File: config.mk
export PLATFORM = asap7
export DESIGN_NAME = seg_scan_decoder_flat
export DESIGN_NICKNAME = d
export VERILOG_FILES = /design/src/rtl/seg_scan_decoder_if.sv /design/src/rtl/seg_scan_decoder.sv /design/src/flat_wrapper.sv
export SDC_FILE = /design/constraint.sdc
export NUM_CORES = 1
export LEC_CHECK = 0
export ABC_AREA = 1
export BUFFER_PORTS_ARGS = -buffer_cell BUFx2_ASAP7_75t_R
export CAP_MARGIN = 20
export CORE_ASPECT_RATIO = 0.8
export CORE_MARGIN = 1.5
export CORE_UTILIZATION = 30
export CORNER = TC
export CTS_BUF_LIST = BUFx4_ASAP7_75t_R
export DETAILED_ROUTE_END_ITERATION = 10
export PLACE_DENSITY = 0.54
export RECOVER_POWER = 50
export SYNTH_ARGS = -nofsm -noshare
export SYNTH_HDL_FRONTEND = slang
export SYNTH_SLANG_ARGS = --single-unit
File: constraint.sdc
# times in ps, capacitances in fF
create_clock -name clk -period 665 [get_ports clk]
set_clock_uncertainty 15 [all_clocks]
set_input_delay 33.25 -clock clk [delete_from_list [all_inputs] [get_ports clk]]
set_output_delay 33.25 -clock clk [all_outputs]
set_load 1 [all_outputs]
File: src/rtl/seg_scan_decoder_if.sv
// ============================================================================
// Module   : seg_scan_decoder_if
// Brief    : Multiplexed seven-segment bus (segments + digit selects) and the
//            decoded per-digit view produced by seg_scan_decoder.
// Revision : 1.0 - initial release
// ============================================================================
`default_nettype none

interface seg_scan_decoder_if #(
    parameter int NDIG = 8
);
    logic [7:0]        seg_n;
    logic [NDIG-1:0]   dig_n;
    logic [4*NDIG-1:0] value;
    logic [NDIG-1:0]   dots;
    logic [NDIG-1:0]   valid;
    logic              upd;
    logic              err;
    logic [7:0]        err_cnt;

    // Display driver side: owns the segment bus, observes decoded results.
    modport master (
        output seg_n, dig_n,
        input  value, dots, valid, upd, err, err_cnt
    );

    // Decoder side: samples the segment bus, publishes decoded results.
    modport slave (
        input  seg_n, dig_n,
        output value, dots, valid, upd, err, err_cnt
    );
endinterface

`default_nettype wire

File: src/rtl/seg_scan_decoder.sv
// ============================================================================
// Module   : seg_scan_decoder
// Brief    : Samples a multiplexed active-low seven-segment bus, waits for a
//            stable pattern and decodes it into a per-digit hex value + dot.
//            Optional error counter enabled by macro SEGDEC_ERRCNT_EN.
// Revision : 1.0 - initial release
// ============================================================================
`default_nettype none

module seg_scan_decoder #(
    parameter int NDIG       = 8,
    parameter int STABLE_CYC = 4
) (
    input  wire logic           clk,
    input  wire logic           rst_n,
    seg_scan_decoder_if.slave   bus
);

    localparam int         SAMP_W     = 8 + NDIG;
    localparam logic [7:0] C_LAST_CNT = 8'(STABLE_CYC - 1);

    typedef enum logic [0:0] {
        ST_WAIT = 1'b0,
        ST_HOLD = 1'b1
    } state_t;

    // Returns {legal, code} for an active-high a..g pattern.
    function automatic logic [4:0] f_decode(input logic [6:0] s);
        logic [4:0] r;
        r = 5'b0_0000;
        case (s)
            7'b1111110: r = {1'b1, 4'h0};
            7'b0110000: r = {1'b1, 4'h1};
            7'b1101101: r = {1'b1, 4'h2};
            7'b1111001: r = {1'b1, 4'h3};
            7'b0110011: r = {1'b1, 4'h4};
            7'b1011011: r = {1'b1, 4'h5};
            7'b1011111: r = {1'b1, 4'h6};
            7'b1110000: r = {1'b1, 4'h7};
            7'b1111111: r = {1'b1, 4'h8};
            7'b1110011: r = {1'b1, 4'h9};
            7'b1110111: r = {1'b1, 4'hA};
            7'b0011111: r = {1'b1, 4'hB};
            7'b0001101: r = {1'b1, 4'hC};
            7'b0111101: r = {1'b1, 4'hD};
            7'b1101111: r = {1'b1, 4'hE};
            7'b1000111: r = {1'b1, 4'hF};
            default:    r = 5'b0_0000;
        endcase
        return r;
    endfunction

    logic [SAMP_W-1:0] samp_q;
    logic [7:0]        cnt_q,   cnt_d;
    state_t            state_q, state_d;
    logic              upd_q;
    logic              err_q;

    logic [SAMP_W-1:0] w_raw;
    logic              w_diff;
    logic              w_cap;
    logic [7:0]        w_seg;
    logic [NDIG-1:0]   w_sel;
    logic              w_any;
    logic              w_multi;
    logic [6:0]        w_s;
    logic [4:0]        w_dec;
    logic              w_legal;
    logic              w_blank;
    logic              w_upd_d;
    logic              w_err_d;

    assign w_raw  = {bus.seg_n, bus.dig_n};
    // The incoming sample is compared against the one already held, so a
    // change restarts the count on the same edge that first sees it.
    assign w_diff = (w_raw != samp_q);

    always_ff @(posedge clk or negedge rst_n) begin
        if (!rst_n) begin
            samp_q <= '1;
        end else begin
            samp_q <= w_raw;
        end
    end

    always_ff @(posedge clk or negedge rst_n) begin
        if (!rst_n) begin
            state_q <= ST_WAIT;
            cnt_q   <= 8'd0;
        end else begin
            state_q <= state_d;
            cnt_q   <= cnt_d;
        end
    end

    always_comb begin
        state_d = state_q;
        cnt_d   = cnt_q;
        w_cap   = 1'b0;
        if (w_diff) begin
            state_d = ST_WAIT;
            cnt_d   = 8'd0;
        end else begin
            case (state_q)
                ST_WAIT: begin
                    if (cnt_q == C_LAST_CNT) begin
                        w_cap   = 1'b1;
                        state_d = ST_HOLD;
                    end else begin
                        cnt_d = cnt_q + 8'd1;
                    end
                end
                ST_HOLD: begin
                    state_d = ST_HOLD;
                end
                default: begin
                    state_d = ST_WAIT;
                    cnt_d   = 8'd0;
                end
            endcase
        end
    end

    // At capture the held sample equals the live bus, so decode from samp_q.
    assign w_seg   = samp_q[SAMP_W-1 -: 8];
    assign w_sel   = ~samp_q[NDIG-1:0];
    assign w_any   = |w_sel;
    assign w_multi = |(w_sel & (w_sel - NDIG'(1)));
    assign w_s     = ~w_seg[7:1];
    assign w_dec   = f_decode(w_s);
    assign w_legal = w_dec[4];
    assign w_blank = (w_s == 7'b000_0000);

    assign w_upd_d = w_cap && w_any && !w_multi;
    assign w_err_d = w_cap && w_any && (w_multi || (!w_legal && !w_blank));

    always_ff @(posedge clk or negedge rst_n) begin
        if (!rst_n) begin
            upd_q <= 1'b0;
            err_q <= 1'b0;
        end else begin
            upd_q <= w_upd_d;
            err_q <= w_err_d;
        end
    end

    generate
        for (genvar d = 0; d < NDIG; d++) begin : g_dig
            logic [3:0] val_q;
            logic       dot_q;
            logic       vld_q;

            always_ff @(posedge clk or negedge rst_n) begin
                if (!rst_n) begin
                    val_q <= 4'h0;
                    dot_q <= 1'b0;
                    vld_q <= 1'b0;
                end else if (w_upd_d && w_sel[d]) begin
                    dot_q <= ~w_seg[0];
                    vld_q <= w_legal;
                    // An illegal glyph leaves the last good value in place.
                    if (w_legal) begin
                        val_q <= w_dec[3:0];
                    end else if (w_blank) begin
                        val_q <= 4'h0;
                    end
                end
            end

            assign bus.value[4*d +: 4] = val_q;
            assign bus.dots[d]         = dot_q;
            assign bus.valid[d]        = vld_q;
        end
    endgenerate

`ifdef SEGDEC_ERRCNT_EN
    logic [7:0] err_cnt_q;

    always_ff @(posedge clk or negedge rst_n) begin
        if (!rst_n) begin
            err_cnt_q <= 8'd0;
        end else if (w_err_d && (err_cnt_q != 8'hFF)) begin
            err_cnt_q <= err_cnt_q + 8'd1;
        end
    end

    assign bus.err_cnt = err_cnt_q;
`else
    assign bus.err_cnt = 8'h00;
`endif

    assign bus.upd = upd_q;
    assign bus.err = err_q;

endmodule

`default_nettype wire
File: src/flat_wrapper.sv
// flat-port wrapper written by rule: the top's interface ports become plain ports
module seg_scan_decoder_flat 
#(
    parameter int NDIG       = 8,
    parameter int STABLE_CYC = 4
)
  (clk, rst_n, bus_seg_n, bus_dig_n, bus_value, bus_dots, bus_valid, bus_upd, bus_err, bus_err_cnt);
  seg_scan_decoder_if #(.NDIG(NDIG)) bus_i ();
  input  wire logic clk;
  input  wire logic rst_n;
  input wire logic [$bits(bus_i.seg_n)-1:0] bus_seg_n;
  input wire logic [$bits(bus_i.dig_n)-1:0] bus_dig_n;
  output wire logic [$bits(bus_i.value)-1:0] bus_value;
  output wire logic [$bits(bus_i.dots)-1:0] bus_dots;
  output wire logic [$bits(bus_i.valid)-1:0] bus_valid;
  output wire logic [$bits(bus_i.upd)-1:0] bus_upd;
  output wire logic [$bits(bus_i.err)-1:0] bus_err;
  output wire logic [$bits(bus_i.err_cnt)-1:0] bus_err_cnt;
  assign bus_i.seg_n = bus_seg_n;
  assign bus_i.dig_n = bus_dig_n;
  assign bus_value = bus_i.value;
  assign bus_dots = bus_i.dots;
  assign bus_valid = bus_i.valid;
  assign bus_upd = bus_i.upd;
  assign bus_err = bus_i.err;
  assign bus_err_cnt = bus_i.err_cnt;
  seg_scan_decoder #(.NDIG(NDIG), .STABLE_CYC(STABLE_CYC)) u_core (.clk(clk), .rst_n(rst_n), .bus(bus_i));
endmodule
-- Word-level counts from Yosys, hierarchy flattened
Cells that the tools add are included.
Widths: inputs -> output; s select.
- register bits after elaboration: 75
- input port bits: 18
- output and inout bits: 58
- logic and storage cells: 96
- add/sub/neg operators: 2
- eq/ne operators: 20
- muxes and demuxes: 11
- bitwise logic cells: 5
- reductions and logical operators: 29
- operators with widths (kind ; number):
    $pmux 5 s16 ; 1
    $eq 7x7->1 const B ; 11
    $mux 8 ; 3
    $eq 7x6->1 const B ; 3
    $reduce_and 2->1 ; 9
    $ne 16x16->1 ; 1
    $reduce_or 8->1 ; 2
    $logic_and 1x1->1 ; 12
    $add 8x1->8 const B ; 1
    $and 8x8->8 ; 1
    $eq 8x2->1 const B ; 1
    $mux 4 ; 2
    $not 8->8 ; 1
    $sub 8x1->8 const B ; 1
    $eq 7x4->1 const B ; 1
    $eq 7x5->1 const B ; 1
    $logic_not 7->1 ; 1
    $not 7->7 ; 1
    $mux 1 ; 4
    $logic_not 1->1 ; 3
    $ne 2x1->1 const B ; 1
    $ne 2x2->1 const B ; 1
    $not 1->1 ; 2
    $pmux 1 s2 ; 1
    2 further kinds ; 2

-- Depth between registers and ports, before layout
Gate-level depths: netlist (run 1).
- depth in word-level cells: 8
- gate-level depth with buffers: 13
- mapped depth without buffers: 11

-- Worst setup path before layout (run 1)
No wires, ideal clock.
- path type: register -> register
- start: reg u_core.samp_q[10]
- end: reg u_core.g_dig[0].val_q[1]
- setup time: 26.9 ps
- data arrival time: 322.3 ps
- data required time: 623.1 ps
- path slack: 300.8 ps
- cell stages (with the launch flop): 13
- path buffers: 1
- clock period less this slack: 364.2 ps
- cell sequence: DFFASRHQNx1 NAND2x2 INVx2 NAND2x1 NOR2x1 NOR2x2 NAND2x2 NOR2x2 NAND2x2 NOR2x2 BUFx12f NOR2x2 OAI21x1
- cells in the longest elaborated chain, start to end: 6
- elaborated cells on any way between the ends: 27
- those cells by class: 17 x eq/ne; 3 x mux; 1 x bitwise; 6 x reduce/logical
- RTL lines (element ; line ; source):
    from (decl) ; seg_scan_decoder.sv:53 ; logic [SAMP_W-1:0] samp_q;
    from (signal assigned) ; seg_scan_decoder.sv:82 ; samp_q <= w_raw;
    parallel branches: the longest is 6 deep, another holds $pmux 5 s16 ; -- ;
    to (signal assigned) ; seg_scan_decoder.sv:163 ; val_q <= w_dec[3:0];
    to (decl) ; seg_scan_decoder.sv:149 ; logic [3:0] val_q;
Parallel ways; which one is timed is not known.
A chain may end at the register's enable or synchronous reset.

-- Final worst setup path (run 1)
- start: reg u_core.samp_q[12]
- end: reg u_core.g_dig[3].val_q[1]
- cells in the longest elaborated chain, start to end: 6
- elaborated cells on any way between the ends: 27
- those cells by class: 17 x eq/ne; 3 x mux; 1 x bitwise; 6 x reduce/logical
- RTL lines (element ; line):
    parallel branches: the longest is 6 deep, another holds $pmux 5 s16 ; --
    to (signal assigned) ; seg_scan_decoder.sv:163
    to (decl) ; seg_scan_decoder.sv:149
Parallel ways; which one is timed is not known.

==> summary.txt, run 1 <==
STA
  – Post-Route Setup TNS: 0 ps
  – Final-report hold violation count: 0
  – Slew at the pin closest to its max-slew limit: between 400 and 500 ps
  – Setup violations, final: 0
  – Setup repair after global routing missed its margin: no
  – Remaining max-slew budget at the tightest pin: -37.18%
  – Tcrit/Tclk final: 68.69%
  – Max Clk Rate: ~2200 MHz
  – Shortest clock period the worst path allows after layout: between 400 and 500 ps
  – Fin. max-slew vios: 76

Routing
  – Length of the first detailed-routing pass in iterations: 3
  – Remaining antenna violation count after routing: 0
  – Via-per-instance ratio: between 5 and 6
  – Remaining design rule violation count: 0
  – Number of violations reported at the end of detailed-routing iteration 0: 110
  – Total Routed Length: 1.429 mm
  – Via count: roughly 4,500
  – Average routed wire per standard cell: between 1.5 and 2 um

Placed design
  – Port Buf Inserts: 67
  – Area after detailed placement: ~79 um^2
  – RePlAce Congestion: roughly 0.53
  – Post-detail-place hpwl: roughly 1.1 mm

Critical path
  – Critical Setup Path Class: reg2reg
  – Critical Path Max Stage Delay: around 100 ps
  – R2R Path Start: u_core.samp_q[12]
  – Stages on the worst setup path: 11
  – Worst setup path startpoint: u_core.samp_q[12]
  – Maximum fanout along the worst path: 25
  – Reg-to-Reg End: u_core.g_dig[3].val_q[1]
  – Logic depth of the worst register-to-register path: 11
  – Cell mode on critical path: NOR2x2
  – Gate family responsible for the most delay along the worst path: simple AND/OR/NAND/NOR gates
  – Reg-to-reg setup timing slack: about 210 ps
  – Endpoint arrival time on the critical path: between 400 and 500 ps
  – CP endpoint: u_core.g_dig[3].val_q[1]
  – Startpoint type of the worst setup path: flop
  – Cell with the largest stage delay on the worst path: DFFASRHQNx1
  – Critical path capture point type: flop
  – Critical path data required time: 697 ps
  – CP Cell Sequence: NAND2x2 -> NOR2x2 -> INVx3 -> NOR2x2 -> NOR2x2 -> NAND2x2 -> NOR2x2 -> NAND2x2 -> NOR2x2 -> NOR2x1 -> OAI21x1
  – Number of buffers and inverters on the critical path: 1

Clocking
  – Clk Latency, worst-skew pair: 66 ps
  – Post-CTS Repair Setup Buffers: 0
  – CTS tree: built
  – Hold_buf cts: 50
  – CTS clock-pin slew for the worst setup and hold paths: ~27 ps
  – TritonCTS buffer count: 9
  – Clock Path Buffers: 2
  – Resized cells post-CTS: 0
  – CTS Sinks: 75
  – Clock root buffer: BUFx4
  – H-tree depth: 3

Final layout
  – Ant. Diodes: 0
  – Filler cell count: approximately 1,100
  – Synth-to-layout area growth: 16.94%
  – Share of layout cells above drive strength 1: a little over a third
  – Final design instance area without fill: 84.46 um^2
  – Total Nets Final: ~680

Min path
  – Worst Hold Class: in2reg

Logic synthesis
  – Largest family of logic cells by synthesized area: simple AND/OR/NAND/NOR gates
  – Post-Syn Instances: a little under 500
  – List of most frequent post-synthesis cells: 75 x DFFASRHQNx1, 73 x INVx1, 53 x OAI21x1, 49 x NAND2x1, 44 x NAND3x1
  – Post-synthesis compound-gate area fraction: a little under an eighth
  – Most common cell in the netlist: DFFASRHQNx1
  – Synthesized area: roughly 72 um^2
  – Simple-gate share of the synthesized area: 33.23%
  – Flop and latch count out of synthesis: 75
  – Library cell occupying the most area in the post-synthesis netlist: DFFASRHQNx1
  – Portion of the post-synthesis area used by sequential elements: roughly two fifths
  – Adder and majority gate portion of the synthesized area: 0%
  – Area share of xor/xnor cells in the synthesized design: under 10%
  – Post-synth top flop: DFFASRHQNx1
  – Yosys warning total: 1
  – Mean area per synthesized cell: 0.1474 um^2
  – Area share of the largest cell type after synthesis: around two fifths
  – Share of flip-flops with an asynchronous set or reset after synthesis: 100.0%
  – Count of distinct cell types in the synthesized netlist: 36
  – Leading post-synthesis cells by cell area: DFFASRHQNx1 39%, NAND3x1 9.8%, OAI21x1 8.6%

Die
  – Number of standard-cell rows in the floorplan: 50
  – Effective utilization at floorplan: between 30% and 40%
  – # IOs: between 70 and 80
  – Die height: roughly 17 um
  – Floorplan die area: 343.4 um^2
  – Die span in x: 20.35 um
  – Core footprint: around 230 um^2

Global route
  – Largest net degree at the start of global routing: 76
  – GRT overflow: 0
  – Global-route wire length before repair: approximately 2.2 mm
  – Global Route Usage Sum: ~5.2%
  – Via count of the first global-routing pass: roughly 4,300

Power
  – Worst IR Drop VDD: roughly 800 uV
  – Leak: just over 60 nW
  – Pwr/cell area: ~2600 nW/um^2

Status
  – Violated checks: slew limit
  – Outcome: complete, but fails checks

Job
  – Count of maximum capacitance violations: 0
-- how the worst min path moves through the flow --
stage | start | to | depth (start not counted)
2_1_floorplan | rst_n | u_core.samp_q[0] | 0
3_3_place_gp | bus_dig_n[6] | u_core.samp_q[6] | 1
6_report | bus_dig_n[2] | u_core.samp_q[2] | 4
3_5_place_dp | bus_seg_n[7] | u_core.samp_q[15] | 1
4_1_cts | bus_seg_n[7] | u_core.samp_q[15] | 4
5_1_grt | bus_dig_n[2] | u_core.samp_q[2] | 4
-- cells by family (layout without fill, tap and decap cells) --
kind of cell    count (synthesis)  in the layout
buf+inv                       125            222
flops                          75             75
other cells                     2             83
simple gates                  198            198
compound gates                 71             71
xor+xnor                       19             19
-- state kept, by name, summed over array words and instances, names as in the netlist --
register	cells
u_core.g_dig.vld_q	8
u_core.g_dig.dot_q	8
u_core.samp_q	16
u_core.g_dig.val_q	32
u_core.cnt_q	8
u_core.state_q	1
u_core.bus.upd	1
u_core.bus.err	1
-- cells in the final DEF (no fill, tap or decap), types with 3 or more instances in the layout --
master,n
OAI21x1,53
AOI21x1,3
OA21x2,5
NAND3x1,44
TIEHIx1,75
INVx2,9
BUFx4,9
TIELOx1,8
NAND2x2,18
NAND2x1,49
BUFx2,125
NOR3x1,8
INVx1,73
AND2x2,13
AO21x1,5
NOR2x1,31
NOR2x2,19
DFFASRHQNx1,75
INVx3,4
AND3x1,6
XOR2x2,17
-- layout make-up --
type / count / area (um^2) / share of cell area (%)
multi-input cells: 288 / 35.23 / 41.71
flip-flops and latches: 75 / 28.43 / 33.66
repair buffers: 125 / 9.113 / 10.79
inverters: 81 / 3.703 / 4.385
tie cells: 83 / 3.630 / 4.298
well taps: 100 / 2.916 / 3.452
clock buffers: 9 / 0.9185 / 1.088
clock inverters: 7 / 0.5249 / 0.6214
-- per-layer routing --
| metal | up-vias | wire length [um] | global-route usage [%] |
|---|---|---|---|
| M1 | 1749 | - | - |
| M2 | 2534 | 626 | 12.38 |
| M3 | 156 | 682 | 9.971 |
| M4 | 41 | 88 | 1.779 |
| M5 | 0 | 32 | 1.139 |
| M6 | 0 | 0 | 0 |
| M7 | - | 0 | 0 |
-- power by group --
group | internal [W] | switching (W) | total [W]
registers | 0.0000978 | 0.00000507 | 0.000103
logic | 0.0000139 | 0.0000225 | 0.0000365
clock network | 0.0000285 | 0.0000497 | 0.0000782
-- per-stage QoR --
step	total power [W]	setup slack (ps)	instances	hold WS, ps	util, %
after global placement	0.0001366	218.9	695	25.64	33.73
final	0.0002176	208.2	768	3.782	36.09
after global routing	0.0002262	191.9	768	0.1720	36.09
after detailed placement	0.0001370	207.2	695	25.74	33.73
after floorplan	0.0001346	300.8	571	-8.418	-
after CTS	0.0002188	209.1	761	0.1410	35.91
-- worst min-delay path: cells and delay by family --
kind	cells	cell delay, ps
buffers and inverters	4	69
Note: power is estimated with default switching activity, not from simulation.
==> run 2: changes to the inputs <==
PLACE_DENSITY = 0.56   (was 0.54)
clock period = 400 ps   (was 665 ps; I/O delays follow)
==> summary.txt, run 2 (synthesis gave the netlist of run 1 again) <==
Die
  – Die span in x: 20.35 um
  – # IOs: between 70 and 80
  – Number of standard-cell rows in the floorplan: 50
  – Effective utilization at floorplan: 30.87%
  – Floorplan die area: about 340 um^2
  – Die height: between 15 and 20 um
  – Core footprint: 234.0 um^2

Critical path
  – Critical path capture point type: flop
  – Critical Setup Path Class: reg2reg
  – Maximum fanout along the worst path: 25
  – Critical path data required time: ~430 ps
  – Endpoint arrival time on the critical path: a little over 400 ps
  – Startpoint type of the worst setup path: flop

Global route
  – Largest net degree at the start of global routing: 30
  – Global Route Usage Sum: between 5 and 6%
  – Global-route wire length before repair: between 2 and 2.5 mm
  – GRT overflow: 0
  – Via count of the first global-routing pass: around 4,600

STA
  – Shortest clock period the worst path allows after layout: roughly 380 ps
  – Final-report hold violation count: 0
  – Max Clk Rate: ~2600 MHz
  – Remaining max-slew budget at the tightest pin: about 60%
  – Setup repair after global routing missed its margin: no
  – Post-layout worst setup margin: ~19 ps
  – Slew at the pin closest to its max-slew limit: between 100 and 150 ps
  – Fin. max-slew vios: 0
  – Setup violations, final: 0
  – Hold Worst Slack: 0.6543 ps
  – Post-Route Setup TNS: 0 ps
  – Tcrit/Tclk final: 95.13%

Final layout
  – Largest registers: u_core.g_dig.val_q (32), u_core.samp_q (16)
  – Most common cell after layout, fill and taps aside: BUFx2
  – Number of flip-flops under the largest register name: 32
  – Total Nets Final: roughly 710
  – Share of layout cells above drive strength 1: between 30 and 40%
  – Synth-to-layout area growth: 20.65%
  – Commonest cells after routing, fill and taps aside: 136 x BUFx2, 75 x DFFASRHQNx1, 75 x TIEHIx1, 73 x INVx1, 53 x OAI21x1
  – Ant. Diodes: 0
  – Register ranked first by flip-flop count: u_core.g_dig.val_q
  – Filler cell count: ~1,100

Routing
  – Length of the first detailed-routing pass in iterations: 3
  – Via count: roughly 4,600
  – Average routed wire per standard cell: 1.855 um
  – Number of violations reported at the end of detailed-routing iteration 0: 52
  – Total Routed Length: roughly 1.5 mm
  – Remaining antenna violation count after routing: 0
  – Via-per-instance ratio: about 5.8
  – Remaining design rule violation count: 0

Clocking
  – H-tree depth: 3
  – TritonCTS buffer count: 9
  – CTS Sinks: 75
  – Clock Path Buffers: 2
  – CTS tree: built
  – Clock root buffer: BUFx4
  – CTS clock-pin slew for the worst setup and hold paths: ~26 ps
  – Clk Latency, worst-skew pair: ~65 ps

Placed design
  – Port Buf Inserts: 67
  – Post-detail-place hpwl: roughly 1.1 mm
  – Pre-CTS WS: 17.58 ps
  – RePlAce Congestion: about 0.55

Power
  – Pwr/cell area: 4326 nW/um^2
  – Worst IR Drop VDD: 1890 uV
  – Leak: ~66 nW

Status
  – Outcome: finished, final reports clean

Min path
  – Worst Hold Class: in2async

Job
  – Count of maximum capacitance violations: 0
-- run 2: power breakdown --
part	internal (W)	switching, W	total, W
registers	0.000162	0.00000498	0.000167
logic	0.0000280	0.0000424	0.0000705
clock network	0.0000501	0.0000893	0.000139
-- run 2: layout make-up --
| class | instances | area [um^2] | share of cell area [%] |
|---|---|---|---|
| clock inverters | 7 | 0.8602 | 0.9871 |
| repair buffers | 151 | 11.46 | 13.15 |
| clock buffers | 9 | 0.9185 | 1.054 |
| well taps | 100 | 2.916 | 3.346 |
| flip-flops and latches | 75 | 28.43 | 32.63 |
| multi-input cells | 288 | 35.23 | 40.42 |
| tie cells | 83 | 3.630 | 4.166 |
| inverters | 81 | 3.703 | 4.250 |
-- run 2: worst paths after layout --
kind	cells after the start	to	start	slack, ps
setup / recovery	12	u_core.g_dig[3].val_q[3]	u_core.samp_q[12]	19
hold / removal	3	u_core.samp_q[2]	rst_n	0.7
hold reg to reg	1	u_core.g_dig[1].val_q[1]	u_core.g_dig[1].val_q[1]	41
setup reg to reg	12	u_core.g_dig[3].val_q[3]	u_core.samp_q[12]	19
max in group asynchronous	4	u_core.g_dig[5].val_q[2]	rst_n	270
min in group clk	5	u_core.samp_q[1]	bus_dig_n[1]	8
-- run 2: timing repair --
item | in CTS | in global routing
hold endpoints to repair | 41 | 0
resized for setup | 0 | 0
setup buffers | 0 | 0
hold buffers | 67 | 0
-- run 2: layer usage --
metal | routed length [um] | global-route usage, % | share of wire [%] | vias up
M7 | 0 | 0 | 0 | -
M6 | 0 | 0 | 0 | 0
M5 | 35 | 0.9725 | 2.4 | 0
M4 | 100 | 1.983 | 6.8 | 37
M3 | 704 | 10.74 | 48 | 185
M2 | 633 | 12.71 | 43 | 2594
M1 | - | - | - | 1801
-- run 2: through the flow --
step / util, % / total power (W) / instance area, um^2 / instances
final: 37.24 / 0.0003770 / 87.14 / 794
after global routing: 37.24 / 0.0003914 / 87.14 / 794
after CTS: 37.25 / 0.0003806 / 87.17 / 794
after detailed placement: 34.41 / 0.0002322 / 80.51 / 711
after global placement: 34.41 / 0.0002317 / 80.51 / 711
after floorplan: - / 0.0002237 / 75.77 / 571
-- run 2: critical path, stage by stage (launching register included) --
cell and delay, ps:
DFFASRHQNx1 101, NAND2x2 36, NOR2x2 23, INVx3 13, NOR2x2 14, NOR2x2 16, NAND2x2 13, NOR2x2 20
NAND2x2 15, NOR2x2 11, BUFx10 32, NOR2x1 26, OAI21x1 16
==> run 3: changes to the inputs <==
CORE_ASPECT_RATIO = 0.9   (was 0.8)
==> summary.txt, run 3 (synthesis gave the netlist of run 1 again) <==
Status
  – Outcome: finished, final reports clean

Clocking
  – CTS Sinks: 75
  – Clock Path Buffers: 2
  – H-tree depth: 3
  – CTS clock-pin slew for the worst setup and hold paths: between 20 and 30 ps
  – TritonCTS buffer count: 9
  – CTS tree: built
  – Clk Latency, worst-skew pair: between 60 and 70 ps
  – Post-CTS Repair Setup Buffers: 0
  – Clock root buffer: BUFx4

STA
  – Shortest clock period the worst path allows after layout: between 300 and 400 ps
  – Fin. max-slew vios: 0
  – Slew at the pin closest to its max-slew limit: approximately 190 ps
  – Setup repair after global routing missed its margin: no
  – Post-Route Setup TNS: 0 ps
  – Final-report hold violation count: 0
  – Post-layout worst setup margin: 21.60 ps
  – Tcrit/Tclk final: 94.60%
  – Setup violations, final: 0
  – Max Clk Rate: around 2600 MHz
  – Remaining max-slew budget at the tightest pin: slightly above 40%

Critical path
  – Maximum fanout along the worst path: 25
  – Reg-to-reg setup timing slack: between 20 and 25 ps
  – Worst setup path startpoint: u_core.samp_q[11]
  – Critical path data required time: 431 ps
  – Startpoint type of the worst setup path: flop
  – Logic depth of the worst register-to-register path: 12
  – Critical Setup Path Class: reg2reg
  – R2R Path Start: u_core.samp_q[11]
  – Endpoint arrival time on the critical path: roughly 410 ps
  – Critical path capture point type: flop
  – Reg-to-Reg End: u_core.g_dig[6].val_q[1]

Global route
  – M2 Use GR: approximately an eighth
  – Via count of the first global-routing pass: ~4,400
  – GRT M4 Usage: roughly 1.7%
  – Global-route wire length before repair: about 2.2 mm
  – Most Used Layer, Global Route: M2
  – M3 demand-to-capacity share in global routing: about a tenth
  – Largest net degree at the start of global routing: 42
  – Global Route Usage Sum: under 10%
  – GRT overflow: 0

Placed design
  – RePlAce Congestion: roughly 0.52
  – Port Buf Inserts: 67
  – Placed instance count: around 720
  – Post-detail-place hpwl: roughly 1.1 mm
  – Pre-CTS WS: roughly 23 ps

Routing
  – Length of the first detailed-routing pass in iterations: 4
  – Average routed wire per standard cell: around 1.8 um
  – M4 routed WL: between 90 and 100 um
  – M2 layer wirelength in the final routing: approximately 590 um
  – Total Routed Length: around 1.4 mm
  – Via count: about 4,600
  – Via-per-instance ratio: 5.735
  – Remaining design rule violation count: 0
  – Routed wire length on M3: between 700 and 800 um
  – Remaining antenna violation count after routing: 0
  – Number of violations reported at the end of detailed-routing iteration 0: 46

Power
  – Leak: about 65 nW
  – Worst IR Drop VDD: 1311 uV
  – Pwr/cell area: 4227 nW/um^2

Die
  – Core footprint: between 200 and 250 um^2
  – Number of standard-cell rows in the floorplan: 54
  – Floorplan die area: approximately 340 um^2
  – Die height: between 15 and 20 um
  – Die span in x: just under 20 um
  – # IOs: 76
  – Effective utilization at floorplan: a little under a third

Job
  – Count of maximum capacitance violations: 0

Final layout
  – Most common cell after layout, fill and taps aside: BUFx2
  – Commonest cells after routing, fill and taps aside: 136 x BUFx2, 75 x DFFASRHQNx1, 75 x TIEHIx1, 73 x INVx1, 53 x OAI21x1
  – Number of flip-flops under the largest register name: 32
  – Utilization after layout: 36.63%
  – Ant. Diodes: 0
  – Count of placed standard cells in the final layout, fillers left out: around 800
  – Register ranked first by flip-flop count: u_core.g_dig.val_q
  – Filler cell count: 1,166
  – Total Nets Final: ~710
  – Share of layout cells above drive strength 1: 37.09%
  – Largest registers: u_core.g_dig.val_q (32), u_core.samp_q (16)
  – Synth-to-layout area growth: 20.59%

Min path
  – Worst Hold Class: in2async
run 3: cell count changes in the layout (fill, tap and decap cells not counted):
cell / before / now
INVx2: 6 / 7
INVx6: 1 / 0
BUFx3: 12 / 14
CKINVDCx6p67: 1 / 0
BUFx6f: 2 / 0
INVx3: 5 / 4
CKINVDCx5p33: 0 / 1
run 3: power breakdown:
part / switching, W / internal [W]
Clock: 0.0000841 / 0.0000474
Sequential: 0.00000454 / 0.000162
Combinational: 0.0000425 / 0.0000274
Total: 0.000131 / 0.000237
run 3: layout make-up:
| type | count | area (um^2) | area share (%) |
|---|---|---|---|
| Timing Repair Buffer | 151 | 11.34 | 13.02 |
| Clock buffer | 9 | 0.9185 | 1.055 |
| Clock inverter | 6 | 0.6998 | 0.8035 |
| Tap cell | 108 | 3.149 | 3.616 |
| Inverter | 81 | 3.703 | 4.252 |
| Sequential cell | 75 | 28.43 | 32.64 |
| Tie cell | 83 | 3.630 | 4.168 |
| Multi-Input combinational cell | 288 | 35.23 | 40.44 |
run 3: what timing repair did:
| item | 4_1_cts | 5_1_grt |
|---|---|---|
| hold buffers | 67 | 0 |
| setup endpoints to repair | 0 | 0 |
| gates resized for setup | 0 | 0 |
| endpoints found under the hold margin | 41 | 0 |
run 3: routing by layer:
metal / vias up / share of wire [%]
M7: - / 0
M6: 0 / 0
M5: 0 / 2.0
M4: 39 / 6.9
M3: 196 / 49
M2: 2559 / 42
M1: 1800 / -
run 3: per-stage QoR:
step                      hold WS [ps]  instance area [um^2]  total power [W]
final                           0.6587                 87.10        0.0003682
after global routing           0.01368                 87.10        0.0003820
after CTS                        3.191                 87.19        0.0003714
after detailed placement         12.79                 80.69        0.0002315
after global placement           12.61                 80.69        0.0002311
after floorplan                 -21.67                 75.77        0.0002237
run 3: critical path: stages (launching register included):
cell	delay (ps)
DFFASRHQNx1	97
NAND2x2	37
NOR2x2	23
INVx3	13
NOR2x2	14
NOR2x2	15
NAND2x2	13
NOR2x2	21
NAND2x2	15
NOR2x2	11
BUFx10	31
NOR2x1	27
OAI21x1	16
run 3: worst max-delay path by stage:
stage | cells after the start | end | slack, ps
floorplan | 12 | u_core.g_dig[0].val_q[1] | 36
global placement | 12 | u_core.g_dig[5].val_q[1] | 31
detailed placement | 12 | u_core.g_dig[6].val_q[1] | 23
CTS | 12 | u_core.g_dig[6].val_q[1] | 26
global route | 11 | u_core.g_dig[4].val_q[1] | 7
finish | 12 | u_core.g_dig[6].val_q[1] | 22
